This design was run with modified .lib files in place of the original ASAP7 PDK's. Gate delays, capacitances and power were changed (see the excerpt below), so these are not the results of the original ASAP7. The PDK's .lef, .gds and wire RC files are unchanged.

===== src/rtl/program_loader.sv =====
// program_loader: framed byte-stream boot loader that fills instruction memory, checks an XOR sum, and gates CPU reset.
module program_loader #(
    parameter int ADDR_W = 8
) (
    input  logic              clk,
    input  logic              rst,
    input  logic              in_valid,
    input  logic [7:0]        in_data,
    output logic              in_ready,
    input  logic              reload,
    output logic              imem_we,
    output logic [ADDR_W-1:0] imem_waddr,
    output logic [31:0]       imem_wdata,
    output logic              cpu_hold,
    output logic              err,
    output logic [ADDR_W:0]   words_loaded
);
    localparam logic [16:0] DEPTH = 17'(1) << ADDR_W;

    typedef enum logic [2:0] {LEN0, LEN1, DATA, CSUM, RUN, ERR} state_t;

    state_t              state_q, state_d;
    logic [15:0]         len_q, len_d;
    logic [23:0]         lane_q, lane_d;
    logic [1:0]          bidx_q, bidx_d;
    logic [7:0]          csum_q, csum_d;
    logic [ADDR_W:0]     words_q, words_d;
    logic                we_q, we_d;
    logic [ADDR_W-1:0]   waddr_q, waddr_d;
    logic [31:0]         wdata_q, wdata_d;
    logic                xfer;

    assign in_ready     = rst && (state_q inside {LEN0, LEN1, DATA, CSUM});
    assign xfer         = in_valid && in_ready;
    assign imem_we      = we_q;
    assign imem_waddr   = waddr_q;
    assign imem_wdata   = wdata_q;
    assign cpu_hold     = state_q != RUN;
    assign err          = state_q == ERR;
    assign words_loaded = words_q;

    always_comb begin
        state_d = state_q;
        len_d   = len_q;
        lane_d  = lane_q;
        bidx_d  = bidx_q;
        csum_d  = csum_q;
        words_d = words_q;
        we_d    = 1'b0;
        waddr_d = waddr_q;
        wdata_d = wdata_q;
        case (state_q)
            LEN0: if (xfer) begin
                len_d[7:0] = in_data;
                state_d    = LEN1;
            end
            LEN1: if (xfer) begin
                len_d[15:8] = in_data;
                state_d     = ({1'b0, in_data, len_q[7:0]} > DEPTH) ? ERR :
                              ({in_data, len_q[7:0]} == 16'd0)    ? CSUM : DATA;
            end
            DATA: if (xfer) begin
                csum_d = csum_q ^ in_data;
                bidx_d = bidx_q + 2'd1;
                lane_d = {in_data, lane_q[23:8]};
                // Fourth byte completes the word; earlier bytes sit in the lane register low-byte first
                if (bidx_q == 2'd3) begin
                    we_d    = 1'b1;
                    waddr_d = words_q[ADDR_W-1:0];
                    wdata_d = {in_data, lane_q};
                    words_d = words_q + 1'b1;
                    state_d = (17'(words_q) + 17'd1 == {1'b0, len_q}) ? CSUM : DATA;
                end
            end
            CSUM: if (xfer) state_d = (in_data == csum_q) ? RUN : ERR;
            RUN, ERR: if (reload) begin
                state_d = LEN0;
                words_d = '0;
                bidx_d  = '0;
                csum_d  = '0;
            end
            default: state_d = LEN0;
        endcase
    end

    always_ff @(posedge clk) begin
        if (!rst) begin
            state_q <= LEN0;
            len_q   <= '0;
            lane_q  <= '0;
            bidx_q  <= '0;
            csum_q  <= '0;
            words_q <= '0;
            we_q    <= 1'b0;
            waddr_q <= '0;
            wdata_q <= '0;
        end else begin
            state_q <= state_d;
            len_q   <= len_d;
            lane_q  <= lane_d;
            bidx_q  <= bidx_d;
            csum_q  <= csum_d;
            words_q <= words_d;
            we_q    <= we_d;
            waddr_q <= waddr_d;
            wdata_q <= wdata_d;
        end
    end
endmodule


===== config.mk =====
export PLATFORM = asap7
export DESIGN_NAME = program_loader
export DESIGN_NICKNAME = d
export VERILOG_FILES = /design/src/rtl/program_loader.sv
export SDC_FILE = /design/constraint.sdc
export NUM_CORES = 1
export LEC_CHECK = 0
export BC_NLDM_LIB_FILES = /design/modified/asap7sc7p5t_AO_RVT_FF_nldm_211120.lib /design/modified/asap7sc7p5t_INVBUF_RVT_FF_nldm_220122.lib /design/modified/asap7sc7p5t_OA_RVT_FF_nldm_211120.lib /design/modified/asap7sc7p5t_SIMPLE_RVT_FF_nldm_211120.lib /design/modified/asap7sc7p5t_SEQ_RVT_FF_nldm_220123.lib
export BUFFER_PORTS_ARGS = -buffer_cell BUFx3_ASAP7_75t_R
export CAP_MARGIN = 20
export CORE_MARGIN = 0.75
export CORE_UTILIZATION = 53
export CORNER = BC
export DETAILED_ROUTE_END_ITERATION = 6
export PLACE_DENSITY = 0.78
export SLEW_MARGIN = 10
export SYNTH_ARGS = -nofsm -noshare
export SYNTH_HDL_FRONTEND = slang
export SYNTH_SLANG_ARGS = --single-unit

===== constraint.sdc =====
# times in ps, capacitances in fF
create_clock -name clk -period 310 [get_ports clk]
set_clock_uncertainty 10 [all_clocks]
set_input_delay 31 -clock clk [delete_from_list [all_inputs] [get_ports clk]]
set_output_delay 31 -clock clk [all_outputs]
set_load 2 [all_outputs]

===== asap7_excerpts/config.mk =====
# From asap7/config.mk (excerpt)
# The design's config.mk overrides what is set with ?=.
export DONT_USE_CELLS          = *x1p*_ASAP7* *xp*_ASAP7*
export DONT_USE_CELLS          += SDF* ICG*
export PLACE_DENSITY ?= 0.60
export MIN_ROUTING_LAYER       ?= M2
export MIN_CLK_ROUTING_LAYER   ?= M4
export MAX_ROUTING_LAYER       ?= M7

===== asap7_excerpts/tech.lef =====
# From asap7/lef/asap7_tech_1x_201209.lef (excerpt)
LAYER M1
  TYPE ROUTING ;
  DIRECTION VERTICAL ;
  PITCH 0.036 ;
  WIDTH 0.018 ;
END M1
LAYER M2
  TYPE ROUTING ;
  DIRECTION HORIZONTAL ;
  WIDTH 0.018 ;
  PITCH 0.045 0.036 ;
END M2
LAYER M3
  TYPE ROUTING ;
  DIRECTION VERTICAL ;
  PITCH 0.036 ;
  WIDTH 0.018 ;
END M3
LAYER M4
  TYPE ROUTING ;
  DIRECTION HORIZONTAL ;
  PITCH 0.048 ;
  WIDTH 0.024 ;
END M4
LAYER M5
  TYPE ROUTING ;
  DIRECTION VERTICAL ;
  PITCH 0.048 ;
  WIDTH 0.024 ;
END M5
LAYER M6
  TYPE ROUTING ;
  DIRECTION HORIZONTAL ;
  PITCH 0.064 ;
  WIDTH 0.032 ;
END M6
LAYER M7
  TYPE ROUTING ;
  DIRECTION VERTICAL ;
  PITCH 0.064 ;
  WIDTH 0.032 ;
  TYPE ROUTING ;
  DIRECTION VERTICAL ;
END M7
# From asap7/lef/asap7sc7p5t_28_R_1x_220121a.lef (excerpt)
SITE asap7sc7p5t
  CLASS CORE ;
  SIZE 0.054 BY 0.270 ;
END asap7sc7p5t

===== asap7_excerpts/setRC.tcl =====
# From asap7/setRC.tcl (excerpt)
# kohm/um and fF/um, for estimates until the routed wires are extracted.
set_layer_rc -layer M2 -resistance 4.62311E-02 -capacitance 1.84542E-01
set_layer_rc -layer M3 -resistance 3.63251E-02 -capacitance 1.53955E-01
set_layer_rc -layer M4 -resistance 2.03083E-02 -capacitance 1.89434E-01
set_layer_rc -layer M5 -resistance 1.93005E-02 -capacitance 1.71593E-01
set_layer_rc -layer M6 -resistance 1.18619E-02 -capacitance 1.76146E-01
set_layer_rc -layer M7 -resistance 1.25311E-02 -capacitance 1.47030E-01
set_wire_rc -signal -resistance 3.23151E-02 -capacitance 1.73323E-01
set_wire_rc -clock -resistance 5.13971E-02 -capacitance 1.44549E-01

===== asap7_excerpts/modified/cells.lib =====
/* modified .lib (not the original values) */
/* An excerpt, not the whole library; the values are the modified ones that the flow read. Cells:
   for some kinds of gate, the type with the most total area after synthesis of the first run. It
   also covers part of the worst setup path after synthesis of the first run. Some of that path's
   arcs have their delay table, with only the index points near the path's slews and loads. Further
   tables are examples, with their first few index points only. All files have the units and
   conditions of the first. Everything else is left out. */
/* /design/modified/asap7sc7p5t_AO_RVT_FF_nldm_211120.lib (modified) */
library (asap7sc7p5t_AO_RVT_FF_nldm_211120) {
  delay_model : table_lookup;
  capacitive_load_unit (1,ff);
  leakage_power_unit : "1pW";
  time_unit : "1ps";
  voltage_unit : "1V";
  nom_voltage : 0.77;
  lu_table_template (delay_template_7x7_x1) {
    variable_1 : input_net_transition;
    variable_2 : total_output_net_capacitance;
  }
  cell (AO21x1_ASAP7_75t_R) {
    area : 0.08748;
    leakage_power () {
      value : 45.9285;
    }
    pin (Y) {
      direction : output;
      function : "(A1 * A2) + (B)";
      timing () {
        related_pin : "A1";
        timing_sense : positive_unate;
        timing_type : combinational;
        cell_rise (delay_template_7x7_x1) {
          index_1 ("5, 10");
          index_2 ("0.72, 1.44");
          values ( \
            "16.8585, 19.9686", \
            "18.0589, 21.174" \
          );
        }
      }
    }
    pin (A1) {
      direction : input;
      capacitance : 0.520807;
      rise_capacitance : 0.520807;
      fall_capacitance : 0.513741;
    }
    pin (A2) {
      direction : input;
      capacitance : 0.532705;
      rise_capacitance : 0.532705;
      fall_capacitance : 0.532561;
    }
    pin (B) {
      direction : input;
      capacitance : 0.532949;
      rise_capacitance : 0.526527;
      fall_capacitance : 0.532949;
    }
  }
}
/* /design/modified/asap7sc7p5t_INVBUF_RVT_FF_nldm_220122.lib (modified) */
library (asap7sc7p5t_INVBUF_RVT_FF_nldm_211120) {
  lu_table_template (delay_template_7x7_x1) {
    variable_1 : input_net_transition;
    variable_2 : total_output_net_capacitance;
  }
  power_lut_template (power_template_7x7_x1) {
    variable_1 : input_transition_time;
    variable_2 : total_output_net_capacitance;
  }
  cell (BUFx2_ASAP7_75t_R) {
    area : 0.0729;
    leakage_power () {
      value : 39.1404;
    }
    pin (Y) {
      direction : output;
      function : "A";
      internal_power () {
        related_pin : "A";
        rise_power (power_template_7x7_x1) {
          index_1 ("5, 10, 20");
          index_2 ("1.44, 2.88");
          values ( \
            "0.283887, 0.296842", \
            "0.275389, 0.28667", \
            "0.268175, 0.276056" \
          );
        }
      }
    }
    pin (A) {
      direction : input;
      capacitance : 0.536649;
      rise_capacitance : 0.536649;
      fall_capacitance : 0.536337;
    }
  }
  cell (BUFx6f_ASAP7_75t_R) {
    area : 0.1458;
    pin (Y) {
      direction : output;
      function : "A";
      timing () {
        related_pin : "A";
        timing_sense : positive_unate;
        timing_type : combinational;
        cell_fall (delay_template_7x7_x1) {
          index_1 ("10, 20, 40, 80");
          index_2 ("2.88, 5.76");
          values ( \
            "22.988, 25.7727", \
            "28.2778, 31.1057", \
            "35.8701, 38.8548", \
            "46.5196, 49.7653" \
          );
        }
      }
    }
    pin (A) {
      direction : input;
      capacitance : 1.23984;
      rise_capacitance : 1.23984;
      fall_capacitance : 1.23655;
    }
  }
  cell (INVx1_ASAP7_75t_R) {
    area : 0.04374;
    leakage_power () {
      value : 19.8959;
    }
    pin (Y) {
      direction : output;
      function : "!A";
      timing () {
        related_pin : "A";
        timing_sense : negative_unate;
        timing_type : combinational;
        cell_rise (delay_template_7x7_x1) {
          index_1 ("5, 10, 20");
          index_2 ("0.72, 1.44");
          values ( \
            "8.90614, 12.2926", \
            "11.4406, 15.1763", \
            "15.0274, 19.9895" \
          );
        }
      }
    }
    pin (A) {
      direction : input;
      capacitance : 0.492276;
      rise_capacitance : 0.492248;
      fall_capacitance : 0.492276;
    }
  }
}
/* /design/modified/asap7sc7p5t_OA_RVT_FF_nldm_211120.lib (modified) */
library (asap7sc7p5t_OA_RVT_FF_nldm_211120) {
  lu_table_template (delay_template_7x7_x1) {
    variable_1 : input_net_transition;
    variable_2 : total_output_net_capacitance;
  }
  power_lut_template (power_template_7x7_x1) {
    variable_1 : input_transition_time;
    variable_2 : total_output_net_capacitance;
  }
  cell (OA211x2_ASAP7_75t_R) {
    area : 0.11664;
    leakage_power () {
      value : 45.0467;
    }
    pin (Y) {
      direction : output;
      function : "(A1 * B * C) + (A2 * B * C)";
      internal_power () {
        related_pin : "C";
        when : "(!A1 * A2 * B)";
        rise_power (power_template_7x7_x1) {
          index_1 ("5, 10");
          index_2 ("1.44, 2.88, 5.76");
          values ( \
            "0.237034, 0.24323, 0.252767", \
            "0.234835, 0.240822, 0.250442" \
          );
        }
      }
    }
    pin (A1) {
      direction : input;
      capacitance : 0.422109;
      rise_capacitance : 0.418578;
      fall_capacitance : 0.422109;
    }
    pin (A2) {
      direction : input;
      capacitance : 0.444927;
      rise_capacitance : 0.444652;
      fall_capacitance : 0.444927;
    }
    pin (B) {
      direction : input;
      capacitance : 0.340873;
      rise_capacitance : 0.340873;
      fall_capacitance : 0.335627;
    }
    pin (C) {
      direction : input;
      capacitance : 0.348864;
      rise_capacitance : 0.348864;
      fall_capacitance : 0.342531;
    }
  }
  cell (OA21x2_ASAP7_75t_R) {
    area : 0.10206;
    pin (Y) {
      direction : output;
      function : "(A1 * B) + (A2 * B)";
      timing () {
        related_pin : "A2";
        timing_sense : positive_unate;
        timing_type : combinational;
        cell_rise (delay_template_7x7_x1) {
          index_1 ("10, 20");
          index_2 ("1.44, 2.88");
          values ( \
            "18.7496, 21.6187", \
            "21.8302, 24.6919" \
          );
        }
      }
    }
    pin (A1) {
      direction : input;
      capacitance : 0.482318;
      rise_capacitance : 0.475894;
      fall_capacitance : 0.482318;
    }
    pin (A2) {
      direction : input;
      capacitance : 0.505822;
      rise_capacitance : 0.505822;
      fall_capacitance : 0.505768;
    }
    pin (B) {
      direction : input;
      capacitance : 0.49633;
      rise_capacitance : 0.49633;
      fall_capacitance : 0.490817;
    }
  }
}
/* /design/modified/asap7sc7p5t_SIMPLE_RVT_FF_nldm_211120.lib (modified) */
library (asap7sc7p5t_SIMPLE_RVT_FF_nldm_250407) {
  lu_table_template (delay_template_7x7) {
    variable_1 : input_net_transition;
    variable_2 : total_output_net_capacitance;
  }
  cell (AND3x1_ASAP7_75t_R) {
    area : 0.08748;
    cell_leakage_power : 43.848;
    leakage_power () {
      value : 43.848;
    }
    pin (Y) {
      direction : output;
      function : "(A * B * C)";
    }
    pin (A) {
      direction : input;
      capacitance : 0.653322;
      rise_capacitance : 0.652422;
      fall_capacitance : 0.653322;
    }
    pin (B) {
      direction : input;
      capacitance : 0.612447;
      rise_capacitance : 0.612447;
      fall_capacitance : 0.601276;
    }
    pin (C) {
      direction : input;
      capacitance : 0.645417;
      rise_capacitance : 0.645417;
      fall_capacitance : 0.633478;
    }
  }
  cell (AND4x1_ASAP7_75t_R) {
    area : 0.10206;
    pin (Y) {
      direction : output;
      function : "(A * B * C * D)";
      timing () {
        related_pin : "C";
        timing_sense : positive_unate;
        timing_type : combinational;
        cell_rise (delay_template_7x7) {
          index_1 ("5, 10, 20");
          index_2 ("0.72, 1.44");
          values ( \
            "30.7806, 34.965", \
            "31.8707, 36.0586", \
            "33.9538, 38.1309" \
          );
        }
      }
    }
    pin (A) {
      direction : input;
      capacitance : 0.65759;
      rise_capacitance : 0.656388;
      fall_capacitance : 0.65759;
    }
    pin (B) {
      direction : input;
      capacitance : 0.613859;
      rise_capacitance : 0.613859;
      fall_capacitance : 0.603316;
    }
    pin (C) {
      direction : input;
      capacitance : 0.612111;
      rise_capacitance : 0.612111;
      fall_capacitance : 0.600632;
    }
    pin (D) {
      direction : input;
      capacitance : 0.630056;
      rise_capacitance : 0.630056;
      fall_capacitance : 0.617848;
    }
  }
  cell (AND5x1_ASAP7_75t_R) {
    area : 0.11664;
    pin (Y) {
      direction : output;
      function : "(A * B * C * D * E)";
      timing () {
        related_pin : "C";
        timing_sense : positive_unate;
        timing_type : combinational;
        cell_rise (delay_template_7x7) {
          index_1 ("10, 20");
          index_2 ("5.76, 11.52, 23.04");
          values ( \
            "62.1747, 85.2596, 129.442", \
            "64.4384, 87.5126, 131.721" \
          );
        }
      }
    }
    pin (A) {
      direction : input;
      capacitance : 0.565781;
      rise_capacitance : 0.563914;
      fall_capacitance : 0.565781;
    }
    pin (B) {
      direction : input;
      capacitance : 0.521039;
      rise_capacitance : 0.521039;
      fall_capacitance : 0.510908;
    }
    pin (C) {
      direction : input;
      capacitance : 0.519626;
      rise_capacitance : 0.519626;
      fall_capacitance : 0.508592;
    }
    pin (D) {
      direction : input;
      capacitance : 0.519304;
      rise_capacitance : 0.519304;
      fall_capacitance : 0.507665;
    }
    pin (E) {
      direction : input;
      capacitance : 0.560405;
      rise_capacitance : 0.560405;
      fall_capacitance : 0.547897;
    }
  }
  cell (NAND2x1_ASAP7_75t_R) {
    area : 0.08748;
    cell_leakage_power : 32.13;
    leakage_power () {
      value : 32.13;
    }
    pin (Y) {
      direction : output;
      function : "(!A) + (!B)";
      timing () {
        related_pin : "A";
        timing_sense : negative_unate;
        timing_type : combinational;
        cell_rise (delay_template_7x7) {
          index_1 ("5, 10");
          index_2 ("0.72, 1.44");
          values ( \
            "8.29779, 10.4402", \
            "10.0516, 12.2068" \
          );
        }
      }
    }
    pin (A) {
      direction : input;
      capacitance : 0.841604;
      rise_capacitance : 0.841604;
      fall_capacitance : 0.815342;
    }
    pin (B) {
      direction : input;
      capacitance : 0.842829;
      rise_capacitance : 0.841573;
      fall_capacitance : 0.842829;
    }
  }
  cell (NOR2x1_ASAP7_75t_R) {
    area : 0.08748;
    cell_leakage_power : 28.4412;
    leakage_power () {
      value : 28.4412;
    }
    pin (Y) {
      direction : output;
      function : "(!A * !B)";
      timing () {
        related_pin : "A";
        timing_sense : negative_unate;
        timing_type : combinational;
        cell_rise (delay_template_7x7) {
          index_1 ("5, 10, 20");
          index_2 ("0.72, 1.44");
          values ( \
            "7.34494, 9.38989", \
            "8.66425, 10.7745", \
            "10.3639, 12.8799" \
          );
        }
      }
    }
    pin (A) {
      direction : input;
      capacitance : 0.849763;
      rise_capacitance : 0.821145;
      fall_capacitance : 0.849763;
    }
    pin (B) {
      direction : input;
      capacitance : 0.861268;
      rise_capacitance : 0.861268;
      fall_capacitance : 0.859739;
    }
  }
  cell (OR3x1_ASAP7_75t_R) {
    area : 0.08748;
    cell_leakage_power : 32.0349;
    leakage_power () {
      value : 32.0349;
    }
    pin (Y) {
      direction : output;
      function : "(A) + (B) + (C)";
    }
    pin (A) {
      direction : input;
      capacitance : 0.673306;
      rise_capacitance : 0.673306;
      fall_capacitance : 0.672041;
    }
    pin (B) {
      direction : input;
      capacitance : 0.631583;
      rise_capacitance : 0.619504;
      fall_capacitance : 0.631583;
    }
    pin (C) {
      direction : input;
      capacitance : 0.665656;
      rise_capacitance : 0.652158;
      fall_capacitance : 0.665656;
    }
  }
  cell (OR3x2_ASAP7_75t_R) {
    area : 0.10206;
    pin (Y) {
      direction : output;
      function : "(A) + (B) + (C)";
      timing () {
        related_pin : "A";
        timing_sense : positive_unate;
        timing_type : combinational;
        cell_fall (delay_template_7x7) {
          index_1 ("10, 20, 40");
          index_2 ("5.76, 11.52");
          values ( \
            "51.1871, 64.0371", \
            "55.7828, 68.6192", \
            "64.7718, 77.6139" \
          );
        }
      }
    }
    pin (A) {
      direction : input;
      capacitance : 0.674208;
      rise_capacitance : 0.674208;
      fall_capacitance : 0.673142;
    }
    pin (B) {
      direction : input;
      capacitance : 0.631528;
      rise_capacitance : 0.619331;
      fall_capacitance : 0.631528;
    }
    pin (C) {
      direction : input;
      capacitance : 0.66271;
      rise_capacitance : 0.649279;
      fall_capacitance : 0.66271;
    }
  }
  cell (XNOR2x2_ASAP7_75t_R) {
    area : 0.16038;
    cell_leakage_power : 67.9206;
    leakage_power () {
      value : 67.9206;
    }
    pin (Y) {
      direction : output;
      function : "(A * B) + (!A * !B)";
      timing () {
        related_pin : "A";
        timing_sense : non_unate;
        timing_type : combinational;
        cell_rise (delay_template_7x7) {
          index_1 ("20, 40, 80");
          index_2 ("1.44, 2.88");
          values ( \
            "28.6955, 31.4194", \
            "32.1877, 34.9112", \
            "37.2115, 39.9415" \
          );
        }
      }
    }
    pin (A) {
      direction : input;
      capacitance : 0.930726;
      rise_capacitance : 0.925214;
      fall_capacitance : 0.930726;
    }
    pin (B) {
      direction : input;
      capacitance : 0.872332;
      rise_capacitance : 0.872332;
      fall_capacitance : 0.789667;
    }
  }
}
/* /design/modified/asap7sc7p5t_SEQ_RVT_FF_nldm_220123.lib (modified) */
library (asap7sc7p5t_SEQ_RVT_FF_nldm_220123) {
  lu_table_template (delay_template_7x7) {
    variable_1 : input_net_transition;
    variable_2 : total_output_net_capacitance;
  }
  power_lut_template (passive_power_template_7x1) {
    variable_1 : input_transition_time;
  }
  cell (DFFHQNx1_ASAP7_75t_R) {
    area : 0.2916;
    leakage_power () {
      value : 103.982;
    }
    pin (QN) {
      direction : output;
      function : "IQN";
      timing () {
        related_pin : "CLK";
        timing_sense : non_unate;
        timing_type : rising_edge;
        cell_fall (delay_template_7x7) {
          index_1 ("5, 10, 20");
          index_2 ("0.72, 1.44");
          values ( \
            "41.8873, 46.5257", \
            "43.8698, 48.5122", \
            "47.3993, 52.043" \
          );
        }
      }
    }
    pin (CLK) {
      direction : input;
      capacitance : 0.443708;
      rise_capacitance : 0.439832;
      fall_capacitance : 0.443708;
      internal_power () {
        when : "(!D * !QN)";
        fall_power (passive_power_template_7x1) {
          index_1 ("5, 10, 20");
          values ( \
            "0.686142, 0.680603, 0.675674" \
          );
        }
      }
    }
    pin (D) {
      direction : input;
      capacitance : 0.528147;
      rise_capacitance : 0.528147;
      fall_capacitance : 0.526368;
    }
    ff (IQN,IQNN) {
      clocked_on : "CLK";
      next_state : "!D";
    }
  }
}

(results with the modified .lib)
# == Use of the excerpt's cells after synthesis of the first run ==
# synth_cell_usage
cell,n,area_um2
DFFHQNx1,103,30.035
OA211x2,74,8.631
BUFx2,96,6.998
OA21x2,46,4.695
AO21x1,45,3.937
NAND2x1,44,3.849
INVx1,83,3.630
XNOR2x2,18,2.887
AND3x1,19,1.662
OR3x1,14,1.225
NOR2x1,12,1.050
BUFx6f,4,0.583
AND4x1,5,0.510
OR3x2,2,0.204
AND5x1,1,0.117
types not in the excerpt (19),47,5.540
total,613,75.554

# == Slew, load and delay along the worst setup path after synthesis of the first run ==
# No wires, ideal clock.
# synth_launch
path_type,register to register
launch_clock_arrival_ps,0.0
# synth_path_arcs
cell,arc,edge_in_out,input_transition_ps,load_fF,cell_delay_ps,t_out_ps
DFFHQNx1,CLK to QN,rise to fall,0.0,1.24,43.2,43.2
BUFx6f,A to Y,fall to fall,20.9,4.66,30.4,73.6
OR3x2,A to Y,fall to fall,13.4,5.81,52.9,126.5
OR3x2,C to Y,fall to fall,34.6,3.15,52.8,179.3
XNOR2x2,A to Y,fall to rise,24.5,0.61,27.9,207.2
AND4x1,C to Y,rise to rise,8.0,0.52,30.3,237.4
AND5x1,C to Y,rise to rise,13.4,0.51,41.9,279.3
OA21x2,A2 to Y,rise to rise,16.1,0.53,18.8,298.1
# synth_path_end
t_arrival_ps,298.1
required_time_ps,280.4
setup_slack_ps,-17.8

(results with the modified .lib)
==> flow_metrics.py, run 1 <==
metrics = {
    "outcome": {
        "status": "finished clean",
    },
    "die": {
        "die_w_um": 13.4,
        "die_y_um": 13.4,
        "placeableCoreArea_um2": 138,
        "rows": 43,
        "die-area_um2": 181,
        "floorplan.initialDensity_pct": 54.8,
        "io_pins": 65,
    },
    "place": {
        "post-dp-hpwl_um": 948,
        "portBuffers": 64,
        "dp.cells": 682,
        "place_congestion": 0.579,
    },
    "detailed_routing": {
        "drcViolationCount": 0,
        "viasPerCell": 7.03,
        "wirelength_mm": 1.37,
        "wl_m3_um": 675,
        "m2Wirelength_um": 549,
        "wl_m4_um": 108,
        "drt_iter0_drc": 195,
        "dr.pass1.iters": 4,
        "ant_nets": 0,
        "post_drt_wl_per_cell_um": 1.88,
        "vias": 5126,
    },
    "critical_path": {
        "path_max_fanout": 8,
        "timing.rr.start": "words_loaded[1]",
        "rrSetupSlack_ps": 6,
        "worstPathArrival_ps": 374,
        "r2r_end": "state_q[0]",
        "critPathCapture": "state_q[0]",
        "criticalPathCategory": "flop to flop",
        "required_ps": 381,
        "crit_path_start_kind": "flop",
        "ff2ff_path_depth": 6,
        "cp-startpoint": "words_loaded[1]",
        "cp-end-kind": "flop",
    },
    "yosys": {
        "synth_compound_area_share_pct": 25.8,
        "synth_top_area_share_pct": 39.8,
        "netlist_instances": 613,
        "netlist_area_um2": 75.6,
        "synth-seq-cells": 103,
        "synthFlopType": "DFFHQNx1",
        "yosys.area_share.xor_xnor_pct": 4.25,
        "synth_top_area_cell": "DFFHQNx1",
        "synthAdderAreaFrac_pct": 0,
        "synth_common_cells": "DFFHQNx1 (103), BUFx2 (96), INVx1 (83)",
        "synthSimpleGateAreaFrac_pct": 14.1,
        "synth.avg_cell_area_um2": 0.123,
        "yosys_warnings": 1,
        "synthTopCellsByArea": "DFFHQNx1 (40%), OA211x2 (11%), BUFx2 (9.3%)",
        "yosysSeqAreaShare_pct": 39.8,
        "yosysMostFrequentCell": "DFFHQNx1",
        "syn_nets": 625,
        "synth_comb_area_leader": "compound AO/OA/AOI/OAI gates",
        "yosysUniqueCellTypes": 34,
        "async_flop_share_pct": 0,
    },
    "final_layout": {
        "diodes": 0,
        "drive_above_1_share_pct": 46.2,
        "nNetsFinal": 650,
        "area_growth_pct": 8.93,
        "stdcell_count": 729,
    },
    "hold_path": {
        "hp-class": "primary input to flop",
    },
    "global_route": {
        "grt_overflow": 0,
        "grt_pass1_wl_mm": 2.17,
        "grt_max_degree": 61,
        "grt_pass1_vias": 4594,
        "grt_use_total_pct": 9.25,
    },
    "clock_network": {
        "clock_path_buffers": 2,
        "cts_sinks": 103,
        "clockRootBuffer": "BUFx4",
        "cts_made_buffers": 9,
        "path_clk_slew_ps": 36,
        "clk_latency_ps": 87,
        "cts_tree": "done",
        "h-tree-depth": 3,
    },
    "sta": {
        "rsz0062_at_grt": "true",
        "worst_pin_slew_ps": 136,
        "fin_crit_sh_pct": 98.0,
        "min_period_ps": 304,
        "drv_slew": 0,
        "timing.fmax_mhz": 3290,
        "max-slew-margin-rel_pct": 57.5,
        "setup_violations": 0,
        "finalHoldViolCount": 0,
    },
    "power": {
        "total_power_mw": 0.872,
        "leakage_nw": 32.6,
        "peakVddDrop_v": 0.00434,
        "powerDensity_nw_per_um2": 10600,
    },
    "run": {
        "cap_violations": 0,
    },
}
## how the worst min path moves through the flow
stage | from | to | slack (ps) | depth (start not counted)
final | in_data[5] | lane_q[21] | 7 | 4
after CTS | in_data[0] | csum_q[0] | 1 | 4
after floorplan | in_data[7] | lane_q[23] | 26 | 1
after detailed placement | bidx_q[1] | bidx_q[1] | 53 | 2
after global routing | in_data[5] | lane_q[21] | 3 | 4
after global placement | bidx_q[1] | bidx_q[1] | 52 | 2
## cells in the final DEF, fill, tap and decap left out, drive strengths merged
| cell | synthesis | final |
|---|---|---|
| BUF | 107 | 129 |
| DFFHQN | 103 | 103 |
| INV | 85 | 92 |
| OA211 | 74 | 74 |
| OA21 | 46 | 46 |
| AO21 | 45 | 45 |
| NAND2 | 45 | 45 |
| AND3 | 20 | 20 |
| XNOR2 | 18 | 18 |
| OR3 | 16 | 16 |
| NOR2 | 12 | 12 |
| AOI21 | 7 | 7 |
| AND2 | 7 | 7 |
| OR4 | 6 | 6 |
| AND4 | 6 | 6 |
| AO22 | 3 | 3 |
| OAI21 | 3 | 3 |
| OR2 | 3 | 3 |
| AO32 | 2 | 2 |
| XOR2 | 2 | 2 |
| AOI211 | 1 | 1 |
| AO211 | 1 | 1 |
| AND5 | 1 | 1 |
| CKINVDC | 0 | 1 |
## critical path: stages (launching register included)
cell	delay [ps]
DFFHQNx1	57
OR3x2	58
OR3x2	51
XNOR2x2	28
AND4x1	31
AND5x1	43
OA21x2	19
## cell type report
cell class | count | area (um2)
clock buffer | 9 | 0.919
clock inverter | 7 | 0.889
fill | 706 | 55.6
inverter | 85 | 3.88
multi-input combinational | 318 | 33.3
sequential | 103 | 30.0
tap | 86 | 2.51
timing repair buffer | 120 | 10.6
timing repair inverter | 1 | 0.0875
## report_power, final
group	total, mW	internal (mW)	switching, mW
logic	0.111	0.0662	0.0449
registers	0.492	0.484	0.00856
clock network	0.269	0.109	0.160
total	0.872	0.659	0.213
## cell families after synthesis
group | after synthesis
AOI/OAI and AO/OA | 182
xor gates and xnor gates | 20
DFF | 103
and+or+nand+nor | 116
buffers and inverters | 192
## routing by layer
metal	part of all wire [%]	GRT usage, %
M7	0	0
M3	49	18.1
M6	0	0
M5	2.6	2.40
M4	7.9	2.18
M2	40	22.5
## stage by stage
step	setup TNS (ps)	util (%)	hold WS [ps]	area (um2)	worst slack, ps
floorplan	-17.8	-	25.7	75.6	-17.8
global placement	0	56.3	51.6	77.6	5.82
detailed placement	-0.138	56.3	52.8	77.6	-0.138
CTS	0	59.1	1.19	81.6	0.0633
global route	-3.95	59.7	2.69	82.3	-1.91
finish	0	59.7	6.60	82.3	6.35
## flip-flops by register name, summed over array words and instances (netlist names)
signal,cells
lane_q,24
csum_q,8
len_q,16
bidx_q,2
words_loaded,9
imem_wdata,32
imem_we,1
state_q,3
imem_waddr,8
## timing repair
| item | 4_1_cts | 5_1_grt |
|---|---|---|
| pin swaps | 1 | 1 |
| setup endpoints to repair | 4 | 34 |
| resized for setup | 9 | 7 |
| hold endpoints to repair | 38 | 1 |
| cloned | 0 | 1 |
| setup buffers | 9 | 6 |
| hold buffers | 16 | 1 |
No activity file was read; power rests on OpenSTA's default activity.
==> inputs of run 2 (changes only) <==
--- a/config.mk
+++ b/config.mk
@@ -12,4 +12,5 @@
 export CORE_UTILIZATION = 53
 export CORNER = BC
+export CTS_CLUSTER_DIAMETER = 20
 export DETAILED_ROUTE_END_ITERATION = 6
 export PLACE_DENSITY = 0.78
==> constraint.sdc (replaced) <==
# times in ps, capacitances in fF
create_clock -name clk -period 310 [get_ports clk]
set_clock_uncertainty 10 [all_clocks]
set_input_delay 15.5 -clock clk [delete_from_list [all_inputs] [get_ports clk]]
set_output_delay 15.5 -clock clk [all_outputs]
set_load 2 [all_outputs]
(results with the modified .lib)
==> flow_metrics.py, run 2 (same netlist as run 1, synthesis figures left out) <==
metrics = {
    "sta": {
        "timing.fmax_mhz": 3280,
        "fin_crit_sh_pct": 98.4,
        "max-slew-margin-rel_pct": 55.7,
        "worst_pin_slew_ps": 142,
        "setup_tns_ps": 0,
        "setup_violations": 0,
        "fin_ws_ps": 4.82,
        "min_period_ps": 305,
        "drv_slew": 0,
        "rsz0062_at_grt": "true",
        "finalHoldViolCount": 0,
    },
    "place": {
        "pre_cts_ws_ps": -0.521,
        "dp.cells": 680,
        "placed_area_um2": 77.4,
        "portBuffers": 64,
        "place_congestion": 0.550,
        "post-dp-hpwl_um": 929,
    },
    "critical_path": {
        "required_ps": 378,
        "timing.rr.start": "words_loaded[0]",
        "criticalPathCategory": "flop to flop",
        "rrSetupSlack_ps": 5,
        "path_max_fanout": 8,
        "cp-end-kind": "flop",
        "worstPathArrival_ps": 374,
        "crit_path_start_kind": "flop",
        "r2r_end": "state_q[0]",
        "ff2ff_path_depth": 6,
    },
    "clock_network": {
        "clk_latency_ps": 90,
        "cts_tree": "done",
        "cts_made_buffers": 9,
        "clock_path_buffers": 2,
        "cts_sinks": 103,
        "h-tree-depth": 3,
        "clockRootBuffer": "BUFx4",
        "path_clk_slew_ps": 38,
    },
    "outcome": {
        "status": "finished clean",
    },
    "detailed_routing": {
        "vias": 5129,
        "drt_iter0_drc": 162,
        "dr.pass1.iters": 3,
        "ant_nets": 0,
        "drcViolationCount": 0,
        "wirelength_mm": 1.40,
        "wl_m4_um": 115,
        "m2Wirelength_um": 555,
        "post_drt_wl_per_cell_um": 1.92,
        "wl_m3_um": 682,
        "viasPerCell": 7.06,
    },
    "hold_path": {
        "hp-start": "in_data[4]",
        "hold_depth": 4,
        "hp-class": "primary input to flop",
        "min_to": "imem_wdata[28]",
    },
    "final_layout": {
        "largest_register_ffs": 32,
        "final_common_cell": "DFFHQNx1",
        "final_cell_area_um2": 81.8,
        "multi_input_area_um2": 33.4,
        "stdcell_count": 727,
        "utilization_pct": 59.3,
        "drive_above_1_share_pct": 46.2,
        "nNetsFinal": 648,
        "nFillCells": 718,
        "seq_area_um2": 30.1,
        "diodes": 0,
        "area_growth_pct": 8.28,
        "mostFrequentLayoutCells": "DFFHQNx1 (101), BUFx3 (90), INVx1 (83), OA211x2 (74), OA21x2 (46)",
    },
    "power": {
        "peakVddDrop_v": 0.00414,
        "leakage_nw": 32.1,
        "powerDensity_nw_per_um2": 10600,
    },
    "global_route": {
        "grt_overflow": 0,
        "grt_use_m4_pct": 2.09,
        "grt_pass1_vias": 4688,
        "grt_max_degree": 66,
        "busiest_layer": "M2",
        "grt_pass1_wl_mm": 2.23,
        "grt_use_total_pct": 9.60,
        "use_m3_pct": 19.1,
        "use_m2_pct": 22.3,
    },
    "die": {
        "placeableCoreArea_um2": 138,
        "floorplan.initialDensity_pct": 54.8,
        "die-area_um2": 181,
        "rows": 43,
        "die_y_um": 13.4,
        "die_w_um": 13.4,
        "io_pins": 65,
    },
    "run": {
        "cap_violations": 0,
    },
}
run 2: cell count changes in the layout (fill, tap and decap cells not counted), moves of 2 or more:
cell,before,now
INVx4,2,0
BUFx3,96,90
BUFx2,17,28
BUFx6f,6,1
run 2: layout make-up:
class | count | area share (%)
Tap cell | 86 | 3.07
Timing Repair Buffer | 119 | 12.3
Clock inverter | 7 | 1.32
Sequential cell | 103 | 36.7
Inverter | 85 | 4.67
Multi-Input combinational cell | 318 | 40.8
Clock buffer | 9 | 1.12
run 2: metrics by stage:
step	total power, mW	hold WS, ps
after detailed placement	0.605	40.6
after floorplan	0.599	10.2
after CTS	0.867	1.69
after global routing	0.889	1.08
final	0.869	4.68
after global placement	0.604	40.7
run 2: worst max path at each step:
stage | startpoint | end | cells after the start
after CTS | words_loaded[0] | state_q[0] | 6
final | words_loaded[0] | state_q[0] | 6
after global routing | words_loaded[0] | state_q[0] | 6
after detailed placement | state_q[2] | words_loaded[2] | 6
after global placement | state_q[2] | words_loaded[2] | 6
after floorplan | words_loaded[0] | state_q[0] | 7
run 2: layer usage:
layer / share of wire (%) / vias to the layer above
M4: 8.2 / 52
M6: 0 / 0
M3: 49 / 306
M7: 0 / -
M5: 3.0 / 2
M1: - / 2024
M2: 40 / 2745
run 2: repair_timing:
action,4_1_cts,5_1_grt
pin swaps,0,6
gates cloned,0,1
gates resized for setup,1,5
hold buffers,27,0
setup buffers,3,0
setup endpoints to repair,4,22
endpoints found under the hold margin,44,0
run 2: critical path, cell delays in order, from the launching register on:
cell	delay, ps
DFFHQNx1	57
OR3x2	58
OR3x2	52
XNOR2x2	28
AND4x1	30
AND5x1	39
OA21x2	20
run 2: power breakdown:
part           internal (mW)  switching [mW]
Clock                  0.109           0.161
Combinational         0.0622          0.0438
Sequential             0.484         0.00922
Total                  0.655           0.214
==> inputs of run 3 (changes only) <==
- SETUP_SLACK_MARGIN: not set -> 10.0
(results with the modified .lib)
==> flow_metrics.py, run 3 (same netlist as run 1, synthesis figures left out) <==
metrics = {
    "outcome": {
        "status": "finished clean",
    },
    "die": {
        "die_y_um": 13.4,
        "rows": 43,
        "die-area_um2": 181,
        "die_w_um": 13.4,
        "placeableCoreArea_um2": 138,
        "io_pins": 65,
        "floorplan.initialDensity_pct": 54.8,
    },
    "place": {
        "portBuffers": 64,
        "pre_cts_ws_ps": 13.1,
        "post-dp-hpwl_um": 936,
        "place_congestion": 0.562,
    },
    "hold_path": {
        "min_to": "len_q[4]",
        "hold_depth": 4,
        "hp-start": "in_data[4]",
        "hp-class": "primary input to flop",
    },
    "detailed_routing": {
        "viasPerCell": 7.02,
        "wirelength_mm": 1.41,
        "dr.pass1.iters": 4,
        "drcViolationCount": 0,
        "ant_nets": 0,
        "post_drt_wl_per_cell_um": 1.95,
        "vias": 5065,
        "drt_iter0_drc": 176,
    },
    "sta": {
        "worst_pin_slew_ps": 126,
        "fin_ws_ps": 10.6,
        "finalHoldViolCount": 0,
        "rsz0062_at_grt": "true",
        "min_period_ps": 299,
        "drv_slew": 0,
        "fin_crit_sh_pct": 96.6,
        "max-slew-margin-rel_pct": 60.7,
        "timing.fmax_mhz": 3340,
        "setup_violations": 0,
    },
    "final_layout": {
        "nNetsFinal": 642,
        "nFillCells": 710,
        "area_growth_pct": 7.58,
        "multi_input_area_um2": 33.4,
        "utilization_pct": 58.9,
        "diodes": 0,
        "largest_register_ffs": 32,
        "drive_above_1_share_pct": 45.0,
        "seq_area_um2": 30.0,
        "mostFrequentLayoutCells": "DFFHQNx1 (102), INVx1 (86), BUFx3 (82), OA211x2 (74), OA21x2 (46)",
        "final_common_cell": "DFFHQNx1",
    },
    "critical_path": {
        "r2r_end": "state_q[0]",
        "slowest_stage": "DFFHQNx1",
        "path_max_fanout": 6,
        "worstPathArrival_ps": 367,
        "path_common_cell": "OR3x2",
        "criticalPathCategory": "flop to flop",
        "cp-end-kind": "flop",
        "rrSetupSlack_ps": 11,
        "path_cells": "OR3x2 > OR3x2 > XNOR2x2 > AND4x1 > AND5x1 > OA21x2",
        "required_ps": 377,
        "crit_path_start_kind": "flop",
        "timing.rr.start": "words_loaded[1]",
        "max_stage_delay_ps": 56,
        "ff2ff_path_depth": 6,
    },
    "clock_network": {
        "cts_sinks": 103,
        "clk_latency_ps": 88,
        "h-tree-depth": 3,
        "cts_tree": "done",
        "path_clk_slew_ps": 35,
        "clockRootBuffer": "BUFx4",
        "cts_made_buffers": 9,
        "clock_path_buffers": 2,
    },
    "global_route": {
        "grt_use_total_pct": 9.75,
        "grt_overflow": 0,
        "grt_pass1_vias": 4684,
        "grt_pass1_wl_mm": 2.25,
        "grt_max_degree": 99,
    },
    "power": {
        "leakage_nw": 31.9,
        "peakVddDrop_v": 0.00409,
        "total_power_mw": 0.871,
        "powerDensity_nw_per_um2": 10700,
    },
    "run": {
        "cap_violations": 0,
    },
}
-- run 3: changes by cell type in the layout (fill, tap and decap cells not counted), moves of 2 or more --
cell,change
INVx1,+3
BUFx6f,+3
INVx3,-2
BUFx3,-8
INVx5,-2
-- run 3: power by group --
part	switching [mW]	leakage, nW	internal (mW)
combinational	0.0440	19.6	0.0606
clock	0.153	0.597	0.121
sequential	0.00904	11.7	0.483
-- run 3: stage by stage --
stage	hold slack (ps)	cell area, um2	std cells	TNS, ps
finish	5.28	81.3	721	0
global route	0.574	81.3	721	0
CTS	0.819	81.2	720	0
detailed placement	40.4	77.3	677	0
global placement	40.0	77.3	677	0
floorplan	10.2	75.6	613	-17.8
-- run 3: worst max-delay path by stage --
| stage | slack [ps] | start | cells past startpoint | to |
|---|---|---|---|---|
| after detailed placement | 13 | words_loaded[1] | 6 | state_q[0] |
| after global routing | 4 | words_loaded[0] | 6 | state_q[0] |
| after CTS | 9 | state_q[2] | 6 | words_loaded[2] |
| after floorplan | -18 | words_loaded[0] | 7 | state_q[0] |
| after global placement | 15 | words_loaded[1] | 6 | state_q[0] |
| final | 11 | words_loaded[1] | 6 | state_q[0] |
-- run 3: worst max-delay path: cells and delay by family (launching register included) --
| family | cells | cell delay (ps) |
|---|---|---|
| and+or+nand+nor | 4 | 174 |
| AOI/OAI and AO/OA | 1 | 20 |
| DFF | 1 | 56 |
| xor gates and xnor gates | 1 | 28 |
-- run 3: timing repair --
action                                  4_1_cts  5_1_grt
hold buffers                                 26        1
endpoints found under the hold margin        43        1
gates resized for setup                       4        1
pin swaps                                     1        7
setup buffers                                 2        0
endpoints found under the setup margin        2        7
-- run 3: layout make-up --
class / count / area share (%)
clock buffers: 10 / 1.35
flip-flops and latches: 103 / 37.0
multi-input cells: 318 / 41.1
clock inverters: 6 / 0.879
inverters: 85 / 4.66
well taps: 86 / 3.09
repair buffers: 113 / 12.0
-- run 3: metal layers --
metal / share of wire (%) / routed length (um) / GRT usage, %
M2: 38 / 528 / 21.6
M3: 51 / 722 / 20.2
M4: 7.8 / 109 / 2.12
M5: 3.1 / 44 / 3.43
M6: 0 / 0 / 0
M7: 0 / 0 / 0
